The PDK used here is IHP SG13G2 with a modified .lib file: the timing, capacitance and power values were changed, while the .lef, .gds and wire RC files are unchanged. All results below are for the modified .lib, and differ from what the original PDK gives.

--- config.mk ---
export PLATFORM = ihp-sg13g2
export DESIGN_NAME = dsi_ahb_slave_flat
export DESIGN_NICKNAME = d
export VERILOG_FILES = /design/src/rtl/dsi_ahb_pkg.sv /design/src/rtl/dsi_ahb_if.sv /design/src/rtl/dsi_ahb_slave_fifo.sv /design/src/rtl/dsi_ahb_slave.sv /design/src/flat_wrapper.sv
export SDC_FILE = /design/constraint.sdc
export NUM_CORES = 1
export LEC_CHECK = 0
export ABC_CLOCK_PERIOD_IN_PS = 3400
export BUFFER_PORTS_ARGS = -buffer_cell sg13g2_buf_4
export CAP_MARGIN = 20
export CORE_UTILIZATION = 30
export CTS_CLUSTER_DIAMETER = 150
export DETAILED_ROUTE_END_ITERATION = 12
export GPL_TIMING_DRIVEN = 0
export LIB_FILES = /design/modified/sg13g2_stdcell_typ_1p20V_25C.lib
export PLACE_DENSITY = 0.46
export SLEW_MARGIN = 20
export SYNTH_ARGS = -nofsm -noshare
export SYNTH_HDL_FRONTEND = slang
export SYNTH_SLANG_ARGS = --single-unit
--- constraint.sdc ---
create_clock -name clk -period 3.4 [get_ports clk]
set_clock_uncertainty 0.1 [all_clocks]
set_input_delay 0.68 -clock clk [delete_from_list [all_inputs] [get_ports clk]]
set_output_delay 0.68 -clock clk [all_outputs]
set_load 0.01 [all_outputs]
--- src/rtl/dsi_ahb_pkg.sv ---
// dsi_ahb_pkg: bus encodings, register map and data-phase bundle
// shared by the DSI AHB slave front-end and its payload FIFO.
package dsi_ahb_pkg;

  typedef enum logic [1:0] {
    HTRANS_IDLE   = 2'b00,
    HTRANS_BUSY   = 2'b01,
    HTRANS_NONSEQ = 2'b10,
    HTRANS_SEQ    = 2'b11
  } htrans_e;

  typedef enum logic [1:0] {
    HRESP_OKAY  = 2'b00,
    HRESP_ERROR = 2'b01
  } hresp_e;

  localparam logic [2:0] HSIZE_WORD   = 3'b010;

  localparam logic [2:0] REG_CTRL     = 3'd0;
  localparam logic [2:0] REG_STATUS   = 3'd1;
  localparam logic [2:0] REG_HDR      = 3'd2;
  localparam logic [2:0] REG_PAYLOAD  = 3'd3;
  localparam logic [2:0] REG_IRQ_ST   = 3'd4;
  localparam logic [2:0] REG_IRQ_MASK = 3'd5;

  localparam int IRQ_PKT_DONE = 0;
  localparam int IRQ_FIFO_MT  = 1;

  localparam int CTRL_EN    = 0;
  localparam int CTRL_LP    = 1;
  localparam int CTRL_VC_LO = 2;
  localparam int CTRL_VC_HI = 3;

  typedef struct packed {
    logic       vld;
    logic [2:0] idx;
    logic       wr;
    logic       ok;
  } dphase_t;

  function automatic logic acc_legal(
    input logic [2:0] sz,
    input logic [1:0] lsb,
    input logic [2:0] idx,
    input logic       wr
  );
    return (sz == HSIZE_WORD) && (lsb == 2'b00) &&
           (idx <= REG_IRQ_MASK) &&
           !(wr && (idx == REG_STATUS));
  endfunction

endpackage

--- src/rtl/dsi_ahb_if.sv ---
// dsi_ahb_if: AHB-lite signal bundle between bus master and
// the DSI register slave.
interface dsi_ahb_if;
  logic        hsel;
  logic [31:0] haddr;
  logic        hwrite;
  logic [2:0]  hsize;
  logic [2:0]  hburst;
  logic [1:0]  htrans;
  logic [31:0] hwdata;
  logic [3:0]  hprot;
  logic [31:0] hrdata;
  logic        hready;
  logic [1:0]  hresp;

  modport master (
    output hsel, haddr, hwrite, hsize, hburst,
    output htrans, hwdata, hprot,
    input  hrdata, hready, hresp
  );

  modport slave (
    input  hsel, haddr, hwrite, hsize, hburst,
    input  htrans, hwdata, hprot,
    output hrdata, hready, hresp
  );
endinterface

--- src/rtl/dsi_ahb_slave_fifo.sv ---
// dsi_sync_fifo: single-clock payload FIFO, registered level,
// head word shown combinationally (zero while empty).
module dsi_sync_fifo #(
  parameter int DEPTH = 16,
  parameter int WIDTH = 32,
  localparam int AW = $clog2(DEPTH),
  localparam int LW = AW + 1
) (
  input  logic             clk,
  input  logic             rst_n,
  input  logic             push_i,
  input  logic [WIDTH-1:0] wdata_i,
  input  logic             pop_i,
  output logic [WIDTH-1:0] rdata_o,
  output logic             full_o,
  output logic             empty_o,
  output logic [LW-1:0]    level_o
);

  logic [WIDTH-1:0] mem_q [DEPTH];
  logic [AW-1:0]    wptr_q, rptr_q;
  logic [LW-1:0]    lvl_q, lvl_d;
  logic             do_push, do_pop;

  assign full_o  = (lvl_q == LW'(DEPTH));
  assign empty_o = (lvl_q == '0);
  assign level_o = lvl_q;
  assign do_push = push_i && !full_o;
  assign do_pop  = pop_i && !empty_o;
  assign lvl_d   = lvl_q + LW'(do_push) - LW'(do_pop);

  always_ff @(posedge clk) begin
    if (!rst_n) begin
      wptr_q <= '0;
      rptr_q <= '0;
      lvl_q  <= '0;
    end else begin
      if (do_push) wptr_q <= wptr_q + 1'b1;
      if (do_pop)  rptr_q <= rptr_q + 1'b1;
      lvl_q <= lvl_d;
    end
  end

  always_ff @(posedge clk) begin
    if (do_push) mem_q[wptr_q] <= wdata_i;
  end

  assign rdata_o = empty_o ? '0 : mem_q[rptr_q];

endmodule

--- src/rtl/dsi_ahb_slave.sv ---
// dsi_ahb_slave: AHB register front-end for the DSI controller.
// Define DSI_AHB_ERR_EN for two-cycle ERROR on illegal accesses.
module dsi_ahb_slave
  import dsi_ahb_pkg::*;
#(
  parameter int FIFO_DEPTH = 16
) (
  input  logic        clk,
  input  logic        hresetn,
  dsi_ahb_if.slave    bus,
  input  logic        pl_rd_en,
  output logic [31:0] pl_rdata,
  output logic        pl_empty,
  output logic        hdr_valid,
  output logic [23:0] hdr_data,
  output logic [3:0]  ctrl_out,
  input  logic        pkt_done,
  output logic        irq
);

  localparam int LVL_W = $clog2(FIFO_DEPTH) + 1;
`ifdef DSI_AHB_ERR_EN
  localparam bit ErrEn = 1'b1;
`else
  localparam bit ErrEn = 1'b0;
`endif
  localparam logic ST_DATA = 1'b0;
  localparam logic ST_ERR2 = 1'b1;

  dphase_t          dp_q, dp_d;
  logic             st_q, st_d;
  logic [3:0]       ctrl_q, ctrl_d;
  logic [23:0]      hdr_q, hdr_d;
  logic             hdrv_q, hdrv_d;
  logic [1:0]       mask_q, mask_d;
  logic [1:0]       irqst_q, irqst_d;
  logic [1:0]       w1c, set_ev;
  logic             irq_q, irq_d;
  logic             fifo_full, fifo_empty;
  logic [LVL_W-1:0] fifo_lvl;
  logic             addr_ph, bad, err1, stall;
  logic             hready, wr_ok, push, pop;
  logic [31:0]      rdata;
  logic             unused_bus;

  assign unused_bus = ^{bus.haddr[31:5], bus.hburst, bus.hprot};

  assign addr_ph = bus.hsel && hready &&
                   (bus.htrans == HTRANS_NONSEQ ||
                    bus.htrans == HTRANS_SEQ);
  assign bad   = dp_q.vld && !dp_q.ok;
  assign err1  = ErrEn && bad && (st_q == ST_DATA);
  assign stall = dp_q.vld && dp_q.ok && dp_q.wr &&
                 (dp_q.idx == REG_PAYLOAD) && fifo_full;
  assign hready = !(stall || err1);
  assign wr_ok  = dp_q.vld && dp_q.ok && dp_q.wr && hready;
  assign push   = wr_ok && (dp_q.idx == REG_PAYLOAD);
  assign pop    = pl_rd_en && !fifo_empty;
  assign st_d   = err1 ? ST_ERR2 : ST_DATA;

  always_comb begin
    dp_d = dp_q;
    if (hready) begin
      dp_d.vld = addr_ph;
      dp_d.idx = bus.haddr[4:2];
      dp_d.wr  = bus.hwrite;
      dp_d.ok  = acc_legal(bus.hsize, bus.haddr[1:0],
                           bus.haddr[4:2], bus.hwrite);
    end
  end

  always_comb begin
    ctrl_d = ctrl_q;
    hdr_d  = hdr_q;
    mask_d = mask_q;
    hdrv_d = 1'b0;
    w1c    = '0;
    unique case (1'b1)
      wr_ok && dp_q.idx == REG_CTRL:     ctrl_d = bus.hwdata[3:0];
      wr_ok && dp_q.idx == REG_HDR: begin
        hdr_d  = bus.hwdata[23:0];
        hdrv_d = 1'b1;
      end
      wr_ok && dp_q.idx == REG_IRQ_ST:   w1c    = bus.hwdata[1:0];
      wr_ok && dp_q.idx == REG_IRQ_MASK: mask_d = bus.hwdata[1:0];
      default: ;
    endcase
  end

  // a set event beats a same-cycle W1C on the same bit
  always_comb begin
    set_ev = '0;
    set_ev[IRQ_PKT_DONE] = pkt_done;
    set_ev[IRQ_FIFO_MT]  = pop && !push &&
                           (fifo_lvl == LVL_W'(1));
    irqst_d = (irqst_q & ~w1c) | set_ev;
    irq_d   = |(irqst_q & mask_q);
  end

  always_comb begin
    rdata = '0;
    if (dp_q.vld && dp_q.ok && !dp_q.wr) begin
      unique case (1'b1)
        dp_q.idx == REG_CTRL:     rdata[3:0]  = ctrl_q;
        dp_q.idx == REG_STATUS:
          rdata[LVL_W+1:0] = {fifo_empty, fifo_full, fifo_lvl};
        dp_q.idx == REG_HDR:      rdata[23:0] = hdr_q;
        dp_q.idx == REG_IRQ_ST:   rdata[1:0]  = irqst_q;
        dp_q.idx == REG_IRQ_MASK: rdata[1:0]  = mask_q;
        default: ;
      endcase
    end
  end

  always_ff @(posedge clk) begin
    if (!hresetn) begin
      dp_q    <= '0;
      st_q    <= ST_DATA;
      ctrl_q  <= '0;
      hdr_q   <= '0;
      hdrv_q  <= 1'b0;
      mask_q  <= '0;
      irqst_q <= '0;
      irq_q   <= 1'b0;
    end else begin
      dp_q    <= dp_d;
      st_q    <= st_d;
      ctrl_q  <= ctrl_d;
      hdr_q   <= hdr_d;
      hdrv_q  <= hdrv_d;
      mask_q  <= mask_d;
      irqst_q <= irqst_d;
      irq_q   <= irq_d;
    end
  end

  dsi_sync_fifo #(
    .DEPTH (FIFO_DEPTH),
    .WIDTH (32)
  ) u_fifo (
    .clk     (clk),
    .rst_n   (hresetn),
    .push_i  (push),
    .wdata_i (bus.hwdata),
    .pop_i   (pl_rd_en),
    .rdata_o (pl_rdata),
    .full_o  (fifo_full),
    .empty_o (fifo_empty),
    .level_o (fifo_lvl)
  );

  assign bus.hready = hready;
  assign bus.hresp  = (ErrEn && bad) ? HRESP_ERROR : HRESP_OKAY;
  assign bus.hrdata = rdata;
  assign pl_empty   = fifo_empty;
  assign hdr_valid  = hdrv_q;
  assign hdr_data   = hdr_q;
  assign ctrl_out   = {ctrl_q[CTRL_VC_HI:CTRL_VC_LO],
                       ctrl_q[CTRL_LP], ctrl_q[CTRL_EN]};
  assign irq        = irq_q;

endmodule

--- src/flat_wrapper.sv ---
// flat-port wrapper written by rule: the top's interface ports become plain ports
module dsi_ahb_slave_flat import dsi_ahb_pkg::*;
#(
  parameter int FIFO_DEPTH = 16
)
  (clk, hresetn, pl_rd_en, pl_rdata, pl_empty, hdr_valid, hdr_data, ctrl_out, pkt_done, irq, bus_hsel, bus_haddr, bus_hwrite, bus_hsize, bus_hburst, bus_htrans, bus_hwdata, bus_hprot, bus_hrdata, bus_hready, bus_hresp);
  dsi_ahb_if bus_i ();
  input  logic clk;
  input  logic hresetn;
  input  logic pl_rd_en;
  output logic [31:0] pl_rdata;
  output logic pl_empty;
  output logic hdr_valid;
  output logic [23:0] hdr_data;
  output logic [3:0] ctrl_out;
  input  logic pkt_done;
  output logic irq;
  input wire logic [$bits(bus_i.hsel)-1:0] bus_hsel;
  input wire logic [$bits(bus_i.haddr)-1:0] bus_haddr;
  input wire logic [$bits(bus_i.hwrite)-1:0] bus_hwrite;
  input wire logic [$bits(bus_i.hsize)-1:0] bus_hsize;
  input wire logic [$bits(bus_i.hburst)-1:0] bus_hburst;
  input wire logic [$bits(bus_i.htrans)-1:0] bus_htrans;
  input wire logic [$bits(bus_i.hwdata)-1:0] bus_hwdata;
  input wire logic [$bits(bus_i.hprot)-1:0] bus_hprot;
  output wire logic [$bits(bus_i.hrdata)-1:0] bus_hrdata;
  output wire logic [$bits(bus_i.hready)-1:0] bus_hready;
  output wire logic [$bits(bus_i.hresp)-1:0] bus_hresp;
  assign bus_i.hsel = bus_hsel;
  assign bus_i.haddr = bus_haddr;
  assign bus_i.hwrite = bus_hwrite;
  assign bus_i.hsize = bus_hsize;
  assign bus_i.hburst = bus_hburst;
  assign bus_i.htrans = bus_htrans;
  assign bus_i.hwdata = bus_hwdata;
  assign bus_i.hprot = bus_hprot;
  assign bus_hrdata = bus_i.hrdata;
  assign bus_hready = bus_i.hready;
  assign bus_hresp = bus_i.hresp;
  dsi_ahb_slave #(.FIFO_DEPTH(FIFO_DEPTH)) u_core (.clk(clk), .hresetn(hresetn), .bus(bus_i), .pl_rd_en(pl_rd_en), .pl_rdata(pl_rdata), .pl_empty(pl_empty), .hdr_valid(hdr_valid), .hdr_data(hdr_data), .ctrl_out(ctrl_out), .pkt_done(pkt_done), .irq(irq));
endmodule
--- ihp-sg13g2_excerpts/config.mk ---
# Excerpt of ihp-sg13g2/config.mk
# The design's config.mk overrides what is set with ?=.
export DONT_USE_CELLS += \
sg13g2_lgcp_1 \
sg13g2_sighold \
sg13g2_slgcp_1 \
sg13g2_dfrbp_2
export CORE_MARGIN ?= 17.5
export PLACE_DENSITY ?= 0.65
export MIN_ROUTING_LAYER    ?= Metal2
export MAX_ROUTING_LAYER    ?= Metal5
--- ihp-sg13g2_excerpts/tech.lef ---
# Excerpt of ihp-sg13g2/lef/sg13g2_tech.lef
LAYER Metal2
  TYPE ROUTING ;
  DIRECTION VERTICAL ;
  PITCH 0.48 ;
  WIDTH 0.20 ;
END Metal2
LAYER Metal3
  TYPE ROUTING ;
  DIRECTION HORIZONTAL ;
  PITCH 0.42 ;
  WIDTH 0.20 ;
END Metal3
LAYER Metal4
  TYPE ROUTING ;
  DIRECTION VERTICAL ;
  PITCH 0.48 ;
  WIDTH 0.20 ;
END Metal4
LAYER Metal5
  TYPE ROUTING ;
  DIRECTION HORIZONTAL ;
  PITCH 0.42 ;
  WIDTH 0.20 ;
END Metal5
# Excerpt of ihp-sg13g2/lef/sg13g2_stdcell.lef
SITE CoreSite
  CLASS CORE ;
  SIZE 0.48 BY 3.78 ;
END CoreSite
--- ihp-sg13g2_excerpts/setRC.tcl ---
# Excerpt of ihp-sg13g2/setRC.tcl
# kohm/um and pF/um, for estimates until the routed wires are extracted.
set_layer_rc -layer Metal2 -resistance 2.53519E-03 -capacitance 1.69121E-04
set_layer_rc -layer Metal3 -resistance 1.54329E-03 -capacitance 1.82832E-04
set_layer_rc -layer Metal4 -resistance 6.31424E-04 -capacitance 1.66454E-04
set_layer_rc -layer Metal5 -resistance 6.84051E-04 -capacitance 8.57431E-05
set_wire_rc -signal -resistance 2.07259E-03 -capacitance 1.73072E-04
set_wire_rc -clock -resistance 2.48603E-03 -capacitance 1.44812E-04
--- ihp-sg13g2_excerpts/modified/cells.lib ---
/* Modified .lib (not the original IHP SG13G2 values) */
/* An excerpt, not the whole library; the values are the modified ones that the flow read. Cells:
   for some kinds of gate, the type with the most instances after synthesis (run 1). Some cells of
   the worst setup path after synthesis (run 1) are included. Some of that path's arcs have their
   delay table, with only the index points near the path's slews and loads. Of an arc's conditions,
   only those that set its delay on the path are kept. The other tables are samples, cut to their
   first index points. Other cells, attributes and tables are omitted. */
/* /design/modified/sg13g2_stdcell_typ_1p20V_25C.lib (modified) */
library (sg13g2_stdcell_typ_1p20V_25C) {
  delay_model : table_lookup;
  capacitive_load_unit (1,pf);
  leakage_power_unit : "1pW";
  time_unit : "1ns";
  voltage_unit : "1V";
  nom_voltage : 1.2;
  power_lut_template (POWER_7x7ds1) {
    variable_1 : input_transition_time;
    variable_2 : total_output_net_capacitance;
  }
  lu_table_template (TIMING_DELAY_7x7ds1) {
    variable_1 : input_net_transition;
    variable_2 : total_output_net_capacitance;
  }
  power_lut_template (passive_POWER_7x1ds1) {
    variable_1 : input_transition_time;
  }
  cell (sg13g2_a21oi_1) {
    area : 9.072;
    cell_leakage_power : 246.126;
    pin (Y) {
      direction : "output";
      function : "!((A1*A2)+B1)";
      timing () {
        related_pin : "A1";
        timing_sense : negative_unate;
        timing_type : combinational;
        cell_rise (TIMING_DELAY_7x7ds1) {
          index_1 ("0.0186, 0.0966, 0.174");
          index_2 ("0.001, 0.0234");
          values ( \
            "0.0487866, 0.185851", \
            "0.0755537, 0.219608", \
            "0.0902061, 0.24799" \
          );
        }
      }
    }
    pin (A1) {
      direction : "input";
      capacitance : 0.00226044;
    }
    pin (A2) {
      direction : "input";
      capacitance : 0.00228712;
    }
    pin (B1) {
      direction : "input";
      capacitance : 0.00215872;
    }
  }
  cell (sg13g2_and2_1) {
    area : 9.072;
    cell_leakage_power : 169.26;
    pin (X) {
      direction : "output";
      function : "(A*B)";
      timing () {
        related_pin : "B";
        timing_sense : positive_unate;
        timing_type : combinational;
        cell_fall (TIMING_DELAY_7x7ds1) {
          index_1 ("0.0186, 0.0966");
          index_2 ("0.001, 0.0234, 0.039");
          values ( \
            "0.076806, 0.147456, 0.191272", \
            "0.121707, 0.193771, 0.237767" \
          );
        }
      }
    }
    pin (A) {
      direction : "input";
      capacitance : 0.00205947;
    }
    pin (B) {
      direction : "input";
      capacitance : 0.00205426;
    }
  }
  cell (sg13g2_buf_1) {
    area : 7.2576;
    cell_leakage_power : 125.761;
    pin (X) {
      direction : "output";
      function : "A";
      timing () {
        related_pin : "A";
        timing_sense : positive_unate;
        timing_type : combinational;
        cell_rise (TIMING_DELAY_7x7ds1) {
          index_1 ("0.0186, 0.0966");
          index_2 ("0.001, 0.0234, 0.039, 0.0648, 0.108");
          values ( \
            "0.0328026, 0.0761079, 0.104868, 0.152341, 0.23164", \
            "0.054763, 0.0984905, 0.127298, 0.174695, 0.254116" \
          );
        }
      }
      internal_power () {
        related_pin : "A";
        rise_power (POWER_7x7ds1) {
          index_1 ("0.0186, 0.0966, 0.174");
          index_2 ("0.001, 0.0234");
          values ( \
            "0.00468582, 0.00502202", \
            "0.0044633, 0.00473887", \
            "0.00449445, 0.00469661" \
          );
        }
      }
    }
    pin (A) {
      direction : "input";
      capacitance : 0.00226339;
    }
  }
  cell (sg13g2_buf_2) {
    area : 9.072;
    pin (X) {
      direction : "output";
      function : "A";
      timing () {
        related_pin : "A";
        timing_sense : positive_unate;
        timing_type : combinational;
        cell_rise (TIMING_DELAY_7x7ds1) {
          index_1 ("0.174, 0.3294");
          index_2 ("0.078, 0.1296");
          values ( \
            "0.154581, 0.202094", \
            "0.18004, 0.227277" \
          );
        }
      }
    }
    pin (A) {
      direction : "input";
      capacitance : 0.00261926;
    }
  }
  cell (sg13g2_dfrbpq_1) {
    area : 48.9888;
    cell_leakage_power : 1026.14;
    pin (Q) {
      direction : "output";
      function : "IQ";
      timing () {
        related_pin : "CLK";
        timing_sense : non_unate;
        timing_type : rising_edge;
        cell_rise (TIMING_DELAY_7x7ds1) {
          index_1 ("0.0186, 0.0966, 0.174");
          index_2 ("0.001, 0.0234");
          values ( \
            "0.10004, 0.141796", \
            "0.124085, 0.166209", \
            "0.140513, 0.18256" \
          );
        }
      }
    }
    pin (CLK) {
      direction : "input";
      capacitance : 0.00216035;
      internal_power () {
        rise_power (passive_POWER_7x1ds1) {
          index_1 ("0.0186, 0.0966, 0.174");
          values ( \
            "0.0082851, 0.00799537, 0.00801517" \
          );
        }
      }
    }
    pin (D) {
      direction : "input";
      capacitance : 0.0011073;
    }
    pin (RESET_B) {
      direction : "input";
      capacitance : 0.00396759;
    }
    ff (IQ,IQN) {
      clear : "RESET_B'";
      clocked_on : "CLK";
      next_state : "D";
    }
  }
  cell (sg13g2_inv_1) {
    area : 5.4432;
    cell_leakage_power : 98.915;
    pin (Y) {
      direction : "output";
      function : "!(A)";
      timing () {
        related_pin : "A";
        timing_sense : negative_unate;
        timing_type : combinational;
        cell_rise (TIMING_DELAY_7x7ds1) {
          index_1 ("0.0186, 0.0966");
          index_2 ("0.001, 0.0234, 0.039");
          values ( \
            "0.0234438, 0.0967825, 0.146076", \
            "0.0454101, 0.145212, 0.19647" \
          );
        }
      }
    }
    pin (A) {
      direction : "input";
      capacitance : 0.00306817;
    }
  }
  cell (sg13g2_mux2_1) {
    area : 18.144;
    cell_leakage_power : 300.534;
    pin (X) {
      direction : "output";
      function : "(!S*A0)+(S*A1)";
      internal_power () {
        related_pin : "S";
        rise_power (POWER_7x7ds1) {
          index_1 ("0.0186, 0.0966, 0.174");
          index_2 ("0.001, 0.0234");
          values ( \
            "0.00744295, 0.00775504", \
            "0.00736805, 0.00766432", \
            "0.00734247, 0.00758068" \
          );
        }
      }
    }
    pin (A0) {
      direction : "input";
      capacitance : 0.00272494;
    }
    pin (A1) {
      direction : "input";
      capacitance : 0.00282692;
    }
    pin (S) {
      direction : "input";
      capacitance : 0.0049493;
    }
  }
  cell (sg13g2_mux4_1) {
    area : 38.1024;
    pin (X) {
      direction : "output";
      function : "(A0*(!S0*!S1))+(A1*(S0*!S1))+(A2*(!S0*S1))+(A3*(S0*S1))";
      timing () {
        related_pin : "A1";
        timing_sense : positive_unate;
        timing_type : combinational;
        cell_fall (TIMING_DELAY_7x7ds1) {
          index_1 ("0.0186, 0.0966");
          index_2 ("0.001, 0.0234, 0.039");
          values ( \
            "0.137516, 0.205124, 0.238424", \
            "0.163486, 0.23115, 0.264812" \
          );
        }
      }
      timing () {
        related_pin : "S0";
        timing_sense : negative_unate;
        timing_type : combinational;
        when : "(A2 * !A3 * S1)";
        cell_fall (TIMING_DELAY_7x7ds1) {
          index_1 ("0.0966, 0.174");
          index_2 ("0.001, 0.0234");
          values ( \
            "0.199264, 0.267946", \
            "0.220732, 0.28934" \
          );
        }
      }
    }
    pin (A0) {
      direction : "input";
      capacitance : 0.00272675;
    }
    pin (A1) {
      direction : "input";
      capacitance : 0.00270455;
    }
    pin (A2) {
      direction : "input";
      capacitance : 0.00272543;
    }
    pin (A3) {
      direction : "input";
      capacitance : 0.00278595;
    }
    pin (S0) {
      direction : "input";
      capacitance : 0.0080838;
    }
    pin (S1) {
      direction : "input";
      capacitance : 0.00491769;
    }
  }
  cell (sg13g2_nand2_1) {
    area : 7.2576;
    cell_leakage_power : 140.555;
    pin (Y) {
      direction : "output";
      function : "!(A*B)";
      timing () {
        related_pin : "A";
        timing_sense : negative_unate;
        timing_type : combinational;
        cell_rise (TIMING_DELAY_7x7ds1) {
          index_1 ("0.0186, 0.0966");
          index_2 ("0.001, 0.0234, 0.039");
          values ( \
            "0.0268072, 0.102495, 0.153513", \
            "0.0515726, 0.152825, 0.205663" \
          );
        }
      }
    }
    pin (A) {
      direction : "input";
      capacitance : 0.00268391;
    }
    pin (B) {
      direction : "input";
      capacitance : 0.00276965;
    }
  }
  cell (sg13g2_nor2_1) {
    area : 7.2576;
    cell_leakage_power : 160.872;
    pin (Y) {
      direction : "output";
      function : "!(A+B)";
      timing () {
        related_pin : "A";
        timing_sense : negative_unate;
        timing_type : combinational;
        cell_rise (TIMING_DELAY_7x7ds1) {
          index_1 ("0.0186, 0.0966, 0.174");
          index_2 ("0.001, 0.0234");
          values ( \
            "0.0453037, 0.18675", \
            "0.0708594, 0.220363", \
            "0.0847454, 0.249692" \
          );
        }
      }
    }
    pin (A) {
      direction : "input";
      capacitance : 0.00322312;
    }
    pin (B) {
      direction : "input";
      capacitance : 0.0030942;
    }
  }
  cell (sg13g2_o21ai_1) {
    area : 9.072;
    cell_leakage_power : 265.944;
    pin (Y) {
      direction : "output";
      function : "!((A1+A2)*B1)";
      timing () {
        related_pin : "A1";
        timing_sense : negative_unate;
        timing_type : combinational;
        cell_rise (TIMING_DELAY_7x7ds1) {
          index_1 ("0.0186, 0.0966");
          index_2 ("0.001, 0.0234");
          values ( \
            "0.0828835, 0.277297", \
            "0.118232, 0.31748" \
          );
        }
      }
    }
    pin (A1) {
      direction : "input";
      capacitance : 0.00364127;
    }
    pin (A2) {
      direction : "input";
      capacitance : 0.00360785;
    }
    pin (B1) {
      direction : "input";
      capacitance : 0.0034664;
    }
  }
  cell (sg13g2_or2_1) {
    area : 9.072;
    cell_leakage_power : 127.533;
    pin (X) {
      direction : "output";
      function : "(A+B)";
      timing () {
        related_pin : "A";
        timing_sense : positive_unate;
        timing_type : combinational;
        cell_rise (TIMING_DELAY_7x7ds1) {
          index_1 ("0.0186, 0.0966");
          index_2 ("0.001, 0.0234");
          values ( \
            "0.0580577, 0.126011", \
            "0.0963363, 0.164829" \
          );
        }
      }
    }
    pin (A) {
      direction : "input";
      capacitance : 0.00224656;
    }
    pin (B) {
      direction : "input";
      capacitance : 0.00209038;
    }
  }
  cell (sg13g2_tiehi) {
    area : 7.2576;
    cell_leakage_power : 62.7114;
    pin (L_HI) {
      direction : "output";
      function : "1";
    }
  }
  cell (sg13g2_xor2_1) {
    area : 14.5152;
    cell_leakage_power : 391.812;
    pin (X) {
      direction : "output";
      function : "(A^B)";
      timing () {
        related_pin : "A";
        timing_sense : non_unate;
        timing_type : combinational;
        cell_rise (TIMING_DELAY_7x7ds1) {
          index_1 ("0.0186, 0.0966, 0.174");
          index_2 ("0.001, 0.0234, 0.039");
          values ( \
            "0.0587262, 0.190667, 0.281033", \
            "0.0873396, 0.223767, 0.314427", \
            "0.10485, 0.25163, 0.343049" \
          );
        }
      }
    }
    pin (A) {
      direction : "input";
      capacitance : 0.00402169;
    }
    pin (B) {
      direction : "input";
      capacitance : 0.00359493;
    }
  }
}
# results with the modified .lib
Yosys cells after proc, flatten, opt, wreduce, memory -nomap -nowiden
Memory sizes are Yosys's and may differ from the RTL's. A register that Yosys moved wholly into a read port is not among the register bits.
Index checks and enable logic that the tools add are counted.
{"block": "word_totals", "register_bits": 53, "latchBits": 0, "mem_bits_rw": 512, "romBits": 0, "in_bits": 82, "out_inout_bits": 98, "elab_cells": 78, "mem_count": 1}
{"name": "u_core.u_fifo.mem_q", "words": 16, "width": 32, "read_ports": 1, "rd_clocked_by_memory_dff": 1, "wr": 1, "line": "dsi_ahb_slave_fifo.sv:20", "source": "logic [WIDTH-1:0] mem_q [DEPTH];"}
{"block": "op_classes", "addsub": 4, "mul": 0, "n_div": 0, "order_cmp": 1, "n_eq_ne": 11, "n_shift": 0, "n_mux": 12, "bitwise_logic": 4, "reduce_logical": 32}
{"cell": "32-bit two-way mux", "count": 1}
{"cell": "24-bit two-way mux", "count": 1}
{"cell": "1-bit logical AND", "count": 21}
{"cell": "17-bit two-way mux", "count": 1}
{"cell": "2-bit one-hot mux with 5 select lines", "count": 1}
{"cell": "3-bit by 2-bit == test with 1-bit output (second input constant)", "count": 3}
{"cell": "4-bit by 1-bit adder with 4-bit output (second input constant)", "count": 2}
{"cell": "4-bit two-way mux", "count": 2}
{"cell": "3-bit by 1-bit == test with 1-bit output (second input constant)", "count": 2}
{"cell": "3-bit == test (second input constant)", "count": 2}
{"cell": "1-bit logical NOT", "count": 6}
{"cell": "2-bit one-hot mux with 3 select lines", "count": 1}
{"cell": "3-bit one-hot mux with 2 select lines", "count": 1}
{"cell": "5-bit by 1-bit adder with 5-bit output", "count": 1}
{"cell": "5-bit by 1-bit == test with 1-bit output (second input constant)", "count": 1}
{"cell": "5-bit == test (second input constant)", "count": 1}
{"cell": "5-bit logical NOT", "count": 1}
{"cell": "5-bit by 1-bit subtractor with 5-bit output", "count": 1}
{"cell": "2-bit AND", "count": 2}
{"cell": "2-bit == test (second input constant)", "count": 2}
{"cell": "3-bit less-or-equal comparator (second input constant)", "count": 1}
{"cell": "3-bit logical NOT", "count": 1}
{"cell": "1-bit two-way mux", "count": 3}
{"cell": "2-bit logical NOT", "count": 1}
{"cell": "other kinds (5)", "count": 5}

Logic depth before layout (Yosys ltp)
Gate-level depths: netlist (run 1).
{"block": "logic_depth", "word_depth": 11, "ltp_mapped": 12, "mapped_depth_nobuf": 6}

Hierarchy
Synthesis (run 1) repeated with hierarchy kept, for this count alone.
{"block": "unflattened", "hier_cells": 1883, "hier_area_um2": 50363.7}
{"mod": "dsi_sync_fifo", "instances": 1, "cells_per_inst": 1637, "area_per_inst_um2": 46504.8, "seq_area_each_um2": 25915.1}
{"mod": "dsi_ahb_slave", "instances": 1, "cells_per_inst": 246, "area_per_inst_um2": 3858.9, "seq_area_each_um2": 1959.6}

Worst setup path before layout (run 1)
No wires, ideal clock.
{"block": "synth_path", "path_type": "flip-flop to output port", "from": "reg with a tool-made name", "to": "out pl_rdata[11]", "arrival_time_ps": 1027, "t_required_ps": 2620, "setup_slack_ps": 1593, "stages_incl_launch_ff": 7, "path_buffers": 3, "cell_sequence": "dfrbpq_1 -> buf_1 -> buf_1 -> buf_2 -> mux4_1 -> mux4_1 -> and2_1"}
{"item": "end, declared", "line": "flat_wrapper.sv:11", "source": "output logic [31:0] pl_rdata;"}

Use of the excerpt's cells after synthesis (run 1)
{"lib_cell": "dfrbpq_1", "count": 569, "total_area_um2": 27874.6}
{"lib_cell": "mux2_1", "count": 522, "total_area_um2": 9471.2}
{"lib_cell": "mux4_1", "count": 160, "total_area_um2": 6096.4}
{"lib_cell": "buf_1", "count": 137, "total_area_um2": 994.3}
{"lib_cell": "and2_1", "count": 60, "total_area_um2": 544.3}
{"lib_cell": "a21oi_1", "count": 39, "total_area_um2": 353.8}
{"lib_cell": "nand2_1", "count": 35, "total_area_um2": 254.0}
{"lib_cell": "nor2_1", "count": 28, "total_area_um2": 203.2}
{"lib_cell": "buf_2", "count": 25, "total_area_um2": 226.8}
{"lib_cell": "inv_1", "count": 11, "total_area_um2": 59.9}
{"lib_cell": "xor2_1", "count": 7, "total_area_um2": 101.6}
{"lib_cell": "o21ai_1", "count": 3, "total_area_um2": 27.2}
{"lib_cell": "or2_1", "count": 3, "total_area_um2": 27.2}
{"lib_cell": "tiehi", "count": 1, "total_area_um2": 7.3}
{"lib_cell": "types not in the excerpt (20)", "count": 156, "total_area_um2": 2527.1}
{"lib_cell": "total", "count": 1756, "total_area_um2": 48768.9}

Worst setup path after synthesis (run 1), arc by arc
No wires, ideal clock.
{"block": "synth_path_start", "path_type": "flip-flop to output port", "launch_clk_at_ns": 0.0000}
{"lib_cell": "dfrbpq_1", "arc": "CLK->Q", "edges": "rise->rise", "in_slew_ns": 0.0000, "load_pF": 0.0023, "arc_delay_ns": 0.0967}
{"lib_cell": "buf_1", "arc": "A->X", "edges": "rise->rise", "in_slew_ns": 0.0142, "load_pF": 0.0183, "arc_delay_ns": 0.0651}
{"lib_cell": "buf_1", "arc": "A->X", "edges": "rise->rise", "in_slew_ns": 0.0551, "load_pF": 0.0894, "arc_delay_ns": 0.2079}
{"lib_cell": "buf_2", "arc": "A->X", "edges": "rise->rise", "in_slew_ns": 0.2442, "load_pF": 0.0963, "arc_delay_ns": 0.1829}
{"lib_cell": "mux4_1", "arc": "S0->X", "edges": "rise->fall", "in_slew_ns": 0.1354, "load_pF": 0.0027, "arc_delay_ns": 0.2151}
{"lib_cell": "mux4_1", "arc": "A1->X", "edges": "fall->fall", "in_slew_ns": 0.0327, "load_pF": 0.0020, "arc_delay_ns": 0.1453}
{"lib_cell": "and2_1", "arc": "B->X", "edges": "fall->fall", "in_slew_ns": 0.0338, "load_pF": 0.0100, "arc_delay_ns": 0.1140}
{"block": "synth_capture", "arrival_time_ns": 1.0270, "t_required_ns": 2.6200, "setup_slack_ns": 1.5930}

# results with the modified .lib
==> results of run 1 <==
[worst max-delay path, cell delays in order (launching register included)]
cell      delay [ns]
dfrbpq_1        0.11
buf_1           0.14
buf_1           0.15
buf_1           0.30
buf_2           0.18
buf_1           0.37
mux4_1          0.30
mux4_1          0.16
and2_1          0.12
buf_4           0.06
[per-layer routing]
metal | vias up | share of wire [%]
Metal4 | 0 | 0.67
Metal5 | - | 0
Metal3 | 95 | 49
Metal1 | 8227 | -
Metal2 | 7391 | 50
[Yosys cell counts (3+ instances only)]
| master | count |
|---|---|
| o21ai_1 | 3 |
| xor2_1 | 7 |
| nand2b_1 | 26 |
| a22oi_1 | 9 |
| and2_1 | 60 |
| inv_1 | 11 |
| buf_8 | 42 |
| mux4_1 | 160 |
| nand3_1 | 24 |
| buf_2 | 25 |
| nor2_1 | 28 |
| a21oi_1 | 39 |
| buf_1 | 137 |
| or2_1 | 3 |
| mux2_1 | 522 |
| nand4_1 | 10 |
| nand2_1 | 35 |
| buf_16 | 10 |
| dfrbpq_1 | 569 |
| buf_4 | 6 |
| nor2b_1 | 9 |
| nor2b_2 | 3 |
[power breakdown]
part / total [mW] / internal [mW] / switching, mW
Combinational: 1.71 / 0.782 / 0.923
Clock: 5.40 / 3.41 / 1.99
Sequential: 7.02 / 6.91 / 0.109
[flip-flops by register name, summed over array words and instances, names as in the netlist, named ones only]
register	count
u_core.mask_q	2
u_core.irq	1
u_core.u_fifo.mem_q	512
u_core.u_fifo.wptr_q	4
u_core.hdr_valid	1
u_core.irqst_q	2
u_core.u_fifo.rptr_q	4
u_core.dp_q	6
u_core.ctrl_out	4
u_core.u_fifo.level_o	5
u_core.hdr_data	24
[path summary, 6_finish.rpt]
path	end	slack, ns	depth (start not counted)
setup / recovery	pl_rdata[5]	0.51	9
hold / removal	u_core.u_fifo.mem_q[4][19]$_DFFE_PP_	0.12	1
setup reg to reg	u_core.u_fifo.mem_q[2][6]$_DFFE_PP_	1.49	15
hold reg to reg	u_core.u_fifo.mem_q[4][19]$_DFFE_PP_	0.12	1
[metrics by stage]
stage / cells / area, um^2
2_1_floorplan: 2333 / 53000
3_3_place_gp: 2436 / 54500
3_5_place_dp: 2572 / 55400
4_1_cts: 2671 / 59900
5_1_grt: 2671 / 59900
6_report: 2671 / 59900
[area by class of cell]
| cell class | instances | area (um^2) |
|---|---|---|
| fill | 9665 | 102000 |
| timing repair buffer | 239 | 2480 |
| sequential | 569 | 27900 |
| clock buffer | 98 | 4410 |
| buffer | 220 | 2750 |
| inverter | 11 | 59.9 |
| clock inverter | 1 | 10.9 |
| multi-input combinational | 954 | 18100 |
| tie | 579 | 4200 |
[logic make-up (layout without fill, tap and decap cells)]
logic type      Yosys count  after routing  share of synthesized area [%]
xor+xnor                  9              9                          0.268
compound gates           52             52                           1.01
other cells               2            579                         0.0298
simple gates            211            211                           3.85
flops                   569            569                           57.2
mux                     682            682                           31.9
buf+inv                 231            569                           5.77
==> flow_summary.ini, run 1 <==
[timing]
tightest_slew_ns = 0.461
hold_violations = 0
tns_ns = 0
maxSlewViolCount = 0
drv_fanout = 1
final-setup-viol-count = 0
fmax_ghz = 0.346
period_share_pct = 85.1
finalCriticalPeriod_ns = 2.89
worst_hold_slack_ns = 0.115
slew_headroom_pct = 81.6
grt_setup_unrepaired = no
finalWorstSetupSlack_ns = 0.508

[floorplan]
fp.dieW_um = 438
die_y_um = 438
ioPinCount = 180
initial_core_util_pct = 30.2
tapCellCount = 0
rows = 106
core-area_um2 = 161000
die_area_um2 = 192000

[critical_path]
criticalPathCategory = flip-flop to output pin
cp-end-kind = output pin
timing.rr.start = u_core.dp_q[4]$_SDFFE_PN0N_
cp-start-kind = flip-flop
crit_path_max_fanout = 8
worst_ep_arrival_time_ns = 2.11
required_ns = 2.62

[final_layout]
layout-drive-gt1-share_pct = 10.9
area_growth_pct = 22.7
fin_util_pct = 37.1
nets = 2745
diodes = 0
mostFrequentLayoutCells = dfrbpq_1, tiehi, mux2_1, buf_1, mux4_1

[clocking]
cts_setup_buffers = 0
cts_max_level = 4
clk_path_buf_depth = 3
holdBufCountCts = 0
cts_resized = 0
cts-root-buf = buf_16
cts.sinks = 569
cts_buffers = 89
clkTransAtPathRegs_ns = 0.01
tritoncts = done
clk_latency_ns = 0.21

[global_route]
gr-usage-metal2_pct = 18.0
use_metal4_pct = 0
grt_pass1_wl_um = 166000
antenna_found_initial = 0
busiest_layer = Metal2
grt_max_degree = 17
use_metal3_pct = 14.4
grt.total_usage_pct = 8.05
overflow = 0
grt_pass1_vias = 17721

[detailed_routing]
wl_metal4_um = 794
drt-initial-drc-count = 593
vias = 15713
wire_per_inst_um = 44.4
ant_nets = 0
wl_metal2_um = 59700
drcViolationCount = 0
metal3_length_um = 58200
viasPerCell = 5.88
dr.pass1.iters = 5
finalWirelength_um = 119000

[placement]
finalWeightedCongestion = 0.507
place_ws_ns = 0.670
dpl.hpwl_um = 90500
portBuffers = 103

[yosys]
synthesis.area_um2 = 48800
synth_flop_cell = dfrbpq_1
synth_top_area_share_pct = 57.2
yosysTopAreaCell = dfrbpq_1
syn_inst = 1756
yosysUniqueCellTypes = 34
netlist_top_cells_area = dfrbpq_1, mux2_1, mux4_1
syn_area_per_cell_um2 = 27.8
synth_seq_cells = 569
synth_warnings = 1
synth_seq_area_share_pct = 57.2

[status]
violations = fanout limit
run_status = finished, violations left

[hold_path]
holdCritPathClass = flip-flop to flip-flop
hold_start = u_core.u_fifo.mem_q[4][19]$_DFFE_PP_

[pwr]
power.total_mw = 14.1
p_leak_nw = 7670
p_per_area_nw_per_um2 = 236
ir_worst_vdd_mv = 4.29

[flow_run]
drv_cap = 0
Power figures use the tool's default switching activity.
==> run 2, diff against run 1 <==
- SYNTH_HIERARCHICAL: unset -> 1
# results with the modified .lib
==> run 2 against run 1 <==
Effect of this change:
- the flow still finishes with violations (fanout limit)
- register-to-register slack got worse by 0.42 ns
- synthesized area grew 3.3%
- hold slack about the same
- total power is 12% lower
- worst setup slack worse by 0.14 ns
- via count grew 7.6%
- critical path depth grew 3
- cell count increased by 6.3%
- die area grew 3.0%
- combinational power decreased by 84%
- fmax decreased by 4.5%
- clock power about the same
- critical endpoint is now pl_rdata[29]
- highest routed layer is now Metal5
==> flow_summary.ini, run 2 <==
[status]
run_status = finished, violations left
violations = fanout limit

[critical_path]
crit_path_max_fanout = 8
cp-end-kind = output pin
criticalPathCategory = flip-flop to output pin
cp-start-kind = flip-flop
required_ns = 2.62
worst_ep_arrival_time_ns = 2.25
reg2reg_slack_ns = 1.07

[detailed_routing]
drcViolationCount = 0
vias = 16909
finalWirelength_um = 123000
dr.pass1.iters = 6
drt-initial-drc-count = 679
wire_per_inst_um = 43.5
ant_nets = 0
viasPerCell = 5.96

[pwr]
ir_worst_vdd_mv = 3.28
p_leak_nw = 7900
p_per_area_nw_per_um2 = 202

[yosys]
synth_flop_cell = dfrbpq_1
synth_warnings = 5
yosysTopAreaCell = dfrbpq_1
synthesis.area_um2 = 50400
syn_area_per_cell_um2 = 26.7
synth_seq_area_share_pct = 55.3
yosysUniqueCellTypes = 41
syn_inst = 1883
synth_top_area_share_pct = 55.3
synthMostInstantiatedCell = dfrbpq_1
synth_seq_cells = 569
netlist_top_cells_area = dfrbpq_1, mux2_1, mux4_1
synth_commonest_cells = dfrbpq_1, mux2_1, mux4_1

[timing]
finalCriticalPeriod_ns = 3.03
hold_violations = 0
tns_ns = 0
maxSlewViolCount = 0
slew_headroom_pct = 82.5
drv_fanout = 1
final-setup-viol-count = 0
grt_setup_unrepaired = no
tightest_slew_ns = 0.438
period_share_pct = 89.1
fmax_ghz = 0.330

[clocking]
holdBufCountCts = 0
clk_path_buf_depth = 3
cts-root-buf = buf_16
clk_latency_ns = 0.21
cts.sinks = 569
clkTransAtPathRegs_ns = 0.02
cts_max_level = 4
tritoncts = done
cts_buffers = 89

[final_layout]
fin_area_um2 = 61900
area_growth_pct = 22.9
mostFrequentLayoutCells = dfrbpq_1, tiehi, mux2_1, buf_1, buf_4
largest_reg_flops = 512
nets = 2911
layout-drive-gt1-share_pct = 13.1
num-fill-cells = 10095
regMostFlops = u_core/u_fifo/mem_q
fin_util_pct = 37.0

[floorplan]
rows = 108
initial_core_util_pct = 30.1
die_area_um2 = 198000
die_y_um = 445
tapCellCount = 0
ioPinCount = 180
fp.dieW_um = 445
core-area_um2 = 167000

[placement]
dpl_cell_area_um2 = 57500
portBuffers = 125
finalWeightedCongestion = 0.521
dpl.hpwl_um = 97300

[global_route]
grt_pass1_vias = 19028
grt_max_degree = 17
grt_pass1_wl_um = 173000
grt.total_usage_pct = 8.09
overflow = 0
antenna_found_initial = 0

[hold_path]
holdCritPathClass = flip-flop to flip-flop

[flow_run]
drv_cap = 0
==> run 2: changes by cell type in the layout (fill, tap and decap cells not counted), sizes merged, moves of 32 or more <==
cell	change
a221oi	+32
and2	-32
buf	+45
mux2	+36
mux4	-32
nand2b	+40
o21ai	+42
==> run 2: cells by family after synthesis <==
group	count (synthesis)	synth area share, %
other	3	0.0432
muxes	686	29.8
DFF	569	55.3
AOI/OAI and AO/OA	128	2.71
buffers and inverters	244	7.39
and+or+nand+nor	248	4.58
xor gates and xnor gates	5	0.144
==> run 2: path summary, 6_finish.rpt <==
path | depth (start not counted) | start | endpoint
worst min-delay path | 1 | u_core/u_fifo/mem_q[8][24]$_DFFE_PP_ | u_core/u_fifo/mem_q[8][24]$_DFFE_PP_
worst min register to register | 1 | u_core/u_fifo/mem_q[8][24]$_DFFE_PP_ | u_core/u_fifo/mem_q[8][24]$_DFFE_PP_
worst max-delay path | 12 | flip-flop | pl_rdata[29]
worst max register to register | 16 | u_core/u_fifo/level_o[0]$_SDFF_PN0_ | u_core/u_fifo/mem_q[1][17]$_DFFE_PP_
==> run 2: final cells by class <==
class                   count  area, um^2  share of cell area (%)
diodes                      1        5.44                 0.00879
plain buffers             225        3590                    5.80
clock inverters             1        10.9                  0.0176
tie cells                 579        4200                    6.79
inverters                  19         131                   0.211
flip-flops and latches    569       27900                    45.0
clock buffers              98        4410                    7.12
repair buffers            279        2930                    4.74
multi-input cells        1067       18700                    30.3
==> run 2: power breakdown <==
group | internal (mW) | switching, mW
clock | 3.41 | 1.96
combinational | 0.0843 | 0.181
sequential | 6.84 | 0.0227
total | 10.3 | 2.17
==> run 2: worst max-delay path, stage by stage, from the launching register on <==
cell,delay [ns]
dfrbpq_1,0.12
buf_8,0.06
buf_2,0.16
buf_4,0.13
buf_1,0.27
buf_4,0.16
buf_1,0.25
buf_4,0.14
buf_1,0.20
mux2_1,0.14
nor2_1,0.03
a221oi_1,0.24
buf_4,0.13
==> run 2: per-stage QoR <==
stage / setup WS (ns) / hold WS [ns] / std cells / total power [mW]
after global placement: 1.16 / 0.113 / 2584 / 7.13
after floorplan: 1.70 / 0.106 / 2459 / 7.05
after global routing: 0.145 / 0.121 / 2837 / 12.9
after detailed placement: 0.374 / 0.114 / 2737 / 7.15
after CTS: 0.0972 / 0.117 / 2836 / 12.6
final: 0.372 / 0.115 / 2838 / 12.5
==> run 2: what timing repair did <==
action | in CTS | in global routing
setup buffers | 0 | 0
resized for setup | 0 | 1
endpoints found under the setup margin | 0 | 2
==> run 2: layer usage <==
| metal | global-route usage, % | wire, um | vias up |
|---|---|---|---|
| Metal2 | 18.0 | 61700 | 8019 |
| Metal4 | 0.0378 | 896 | 4 |
| Metal3 | 14.5 | 60800 | 147 |
| Metal5 | 0 | 28 | - |
| Metal1 | - | - | 8739 |
==> run 3, diff against run 2 <==
- ABC_CLOCK_PERIOD_IN_PS: 3400 -> 2600
- CORE_UTILIZATION: 30 -> 54
- PLACE_DENSITY: 0.46 -> 0.74
- clock period: 3.4 -> 2.6 ns (I/O delays scaled with it)
# results with the modified .lib
==> run 3 against run 2 <==
Effect of this change:
- the flow still finishes with violations (fanout limit)
- core utilization grew 30 points
- first-iteration DRC count grew 58%
- die area shrank 41%
- worst setup slack lost 0.23 ns
- hold slack gained 0.0013 ns
- wire length shrank 11%
- final area is essentially flat
- sequential power grew 31%
- cell count is essentially flat
- combinational power grew 29%
- largest cell class unchanged
==> flow_summary.ini, run 3 (same netlist as run 2, synthesis figures left out) <==
[clocking]
cts-root-buf = buf_16
cts.sinks = 569
cts_max_level = 4
clk_path_buf_depth = 3
holdBufCountCts = 0
clk_latency_ns = 0.21
clkTransAtPathRegs_ns = 0.01
tritoncts = done
cts_buffers = 89

[timing]
tightest_slew_ns = 0.469
period_share_pct = 94.4
finalCriticalPeriod_ns = 2.45
hold_violations = 0
maxSlewViolCount = 0
final-setup-viol-count = 0
slew_headroom_pct = 81.3
finalWorstSetupSlack_ns = 0.146
grt_setup_unrepaired = no
tns_ns = 0
fmax_ghz = 0.407
drv_fanout = 1

[floorplan]
rows = 80
fp.dieW_um = 340
initial_core_util_pct = 54.6
die_y_um = 340
tapCellCount = 0
core-area_um2 = 92200
die_area_um2 = 116000
ioPinCount = 180

[detailed_routing]
viasPerCell = 6.13
wire_per_inst_um = 38.6
dr.pass1.iters = 5
ant_nets = 0
drcViolationCount = 0
finalWirelength_um = 109000
vias = 17384
drt-initial-drc-count = 1076

[final_layout]
largest_reg_flops = 512
nets = 2911
mostFrequentLayoutCells = dfrbpq_1, tiehi, mux2_1, buf_1, buf_4
area_growth_pct = 22.9
diodes = 0
regArea_um2 = 27900
regMostFlops = u_core/u_fifo/mem_q
multiInputGateArea_um2 = 18700
num-fill-cells = 3917
final_cell_count_no_fill = 2837
layout-drive-gt1-share_pct = 13.6

[global_route]
grt.total_usage_pct = 12.3
grt_max_degree = 17
use_metal3_pct = 21.0
grt_pass1_vias = 19030
grt_pass1_wl_um = 159000
use_metal4_pct = 0.343
busiest_layer = Metal2
overflow = 0
gr-usage-metal2_pct = 28.4
antenna_found_initial = 0

[pwr]
ir_worst_vdd_mv = 4.94
p_per_area_nw_per_um2 = 263
power.total_mw = 16.3
p_leak_nw = 2910

[status]
run_status = finished, violations left
violations = fanout limit

[hold_path]
holdCritPathClass = flip-flop to flip-flop

[critical_path]
required_ns = 1.98
worst_ep_arrival_time_ns = 1.83
criticalPathCategory = flip-flop to output pin
cp-end-kind = output pin
crit_path_max_fanout = 8
cp-start-kind = flip-flop

[placement]
finalWeightedCongestion = 0.569
place_ws_ns = -0.117
dpl.hpwl_um = 83500
portBuffers = 125
dp_cells = 2738

[flow_run]
drv_cap = 0
[run 3: cell types whose count changed in the layout (fill, tap and decap cells not counted), sizes merged]
cell       before  now
antennanp       1    0
[run 3: through the flow]
stage	util, %	cell area [um^2]	hold WS [ns]
2_1_floorplan	-	54500	0.106
3_3_place_gp	61.1	56400	0.113
3_5_place_dp	62.4	57500	0.114
4_1_cts	67.2	61900	0.117
5_1_grt	67.2	61900	0.119
6_report	67.2	61900	0.116
[run 3: where the power goes]
part | internal [mW] | switching (mW) | total, mW
Combinational | 0.110 | 0.233 | 0.343
Clock | 4.46 | 2.52 | 6.98
Sequential | 8.94 | 0.0298 | 8.97
Total | 13.5 | 2.78 | 16.3
[run 3: area by class of cell]
class / count / area share (%)
repair buffers: 279 / 4.78
inverters: 19 / 0.211
plain buffers: 225 / 5.80
multi-input cells: 1067 / 30.3
clock inverters: 1 / 0.0176
flip-flops and latches: 569 / 45.0
tie cells: 579 / 6.79
clock buffers: 98 / 7.12
[run 3: worst paths after layout]
path / startpoint / to / slack (ns) / cells after the start
setup reg to reg: u_core/u_fifo/level_o[2]$_SDFF_PN0_ / u_core/u_fifo/mem_q[4][5]$_DFFE_PP_ / 0.26 / 17
hold reg to reg: u_core/u_fifo/mem_q[3][20]$_DFFE_PP_ / u_core/u_fifo/mem_q[3][20]$_DFFE_PP_ / 0.12 / 1
hold / removal: u_core/u_fifo/mem_q[3][20]$_DFFE_PP_ / u_core/u_fifo/mem_q[3][20]$_DFFE_PP_ / 0.12 / 1
setup / recovery: flip-flop / pl_rdata[11] / 0.15 / 10
[run 3: repair_timing]
| item | CTS | global route |
|---|---|---|
| pin swaps | 2 | 2 |
| setup buffers | 0 | 0 |
| resized for setup | 11 | 4 |
| hold endpoints to repair | 0 | 0 |
| endpoints found under the setup margin | 25 | 7 |
[run 3: per-layer routing]
| layer | wire [um] | up-vias |
|---|---|---|
| Metal2 | 55300 | 8332 |
| Metal1 | - | 8748 |
| Metal3 | 51600 | 304 |
| Metal4 | 2490 | 0 |
| Metal5 | 0 | - |
[run 3: critical path, cell delays in order (launching register included)]
cell	delay, ns
dfrbpq_1	0.11
buf_8	0.05
buf_2	0.15
buf_4	0.12
buf_2	0.16
buf_2	0.11
buf_2	0.16
mux4_1	0.17
o21ai_1	0.08
a221oi_1	0.35
buf_4	0.14
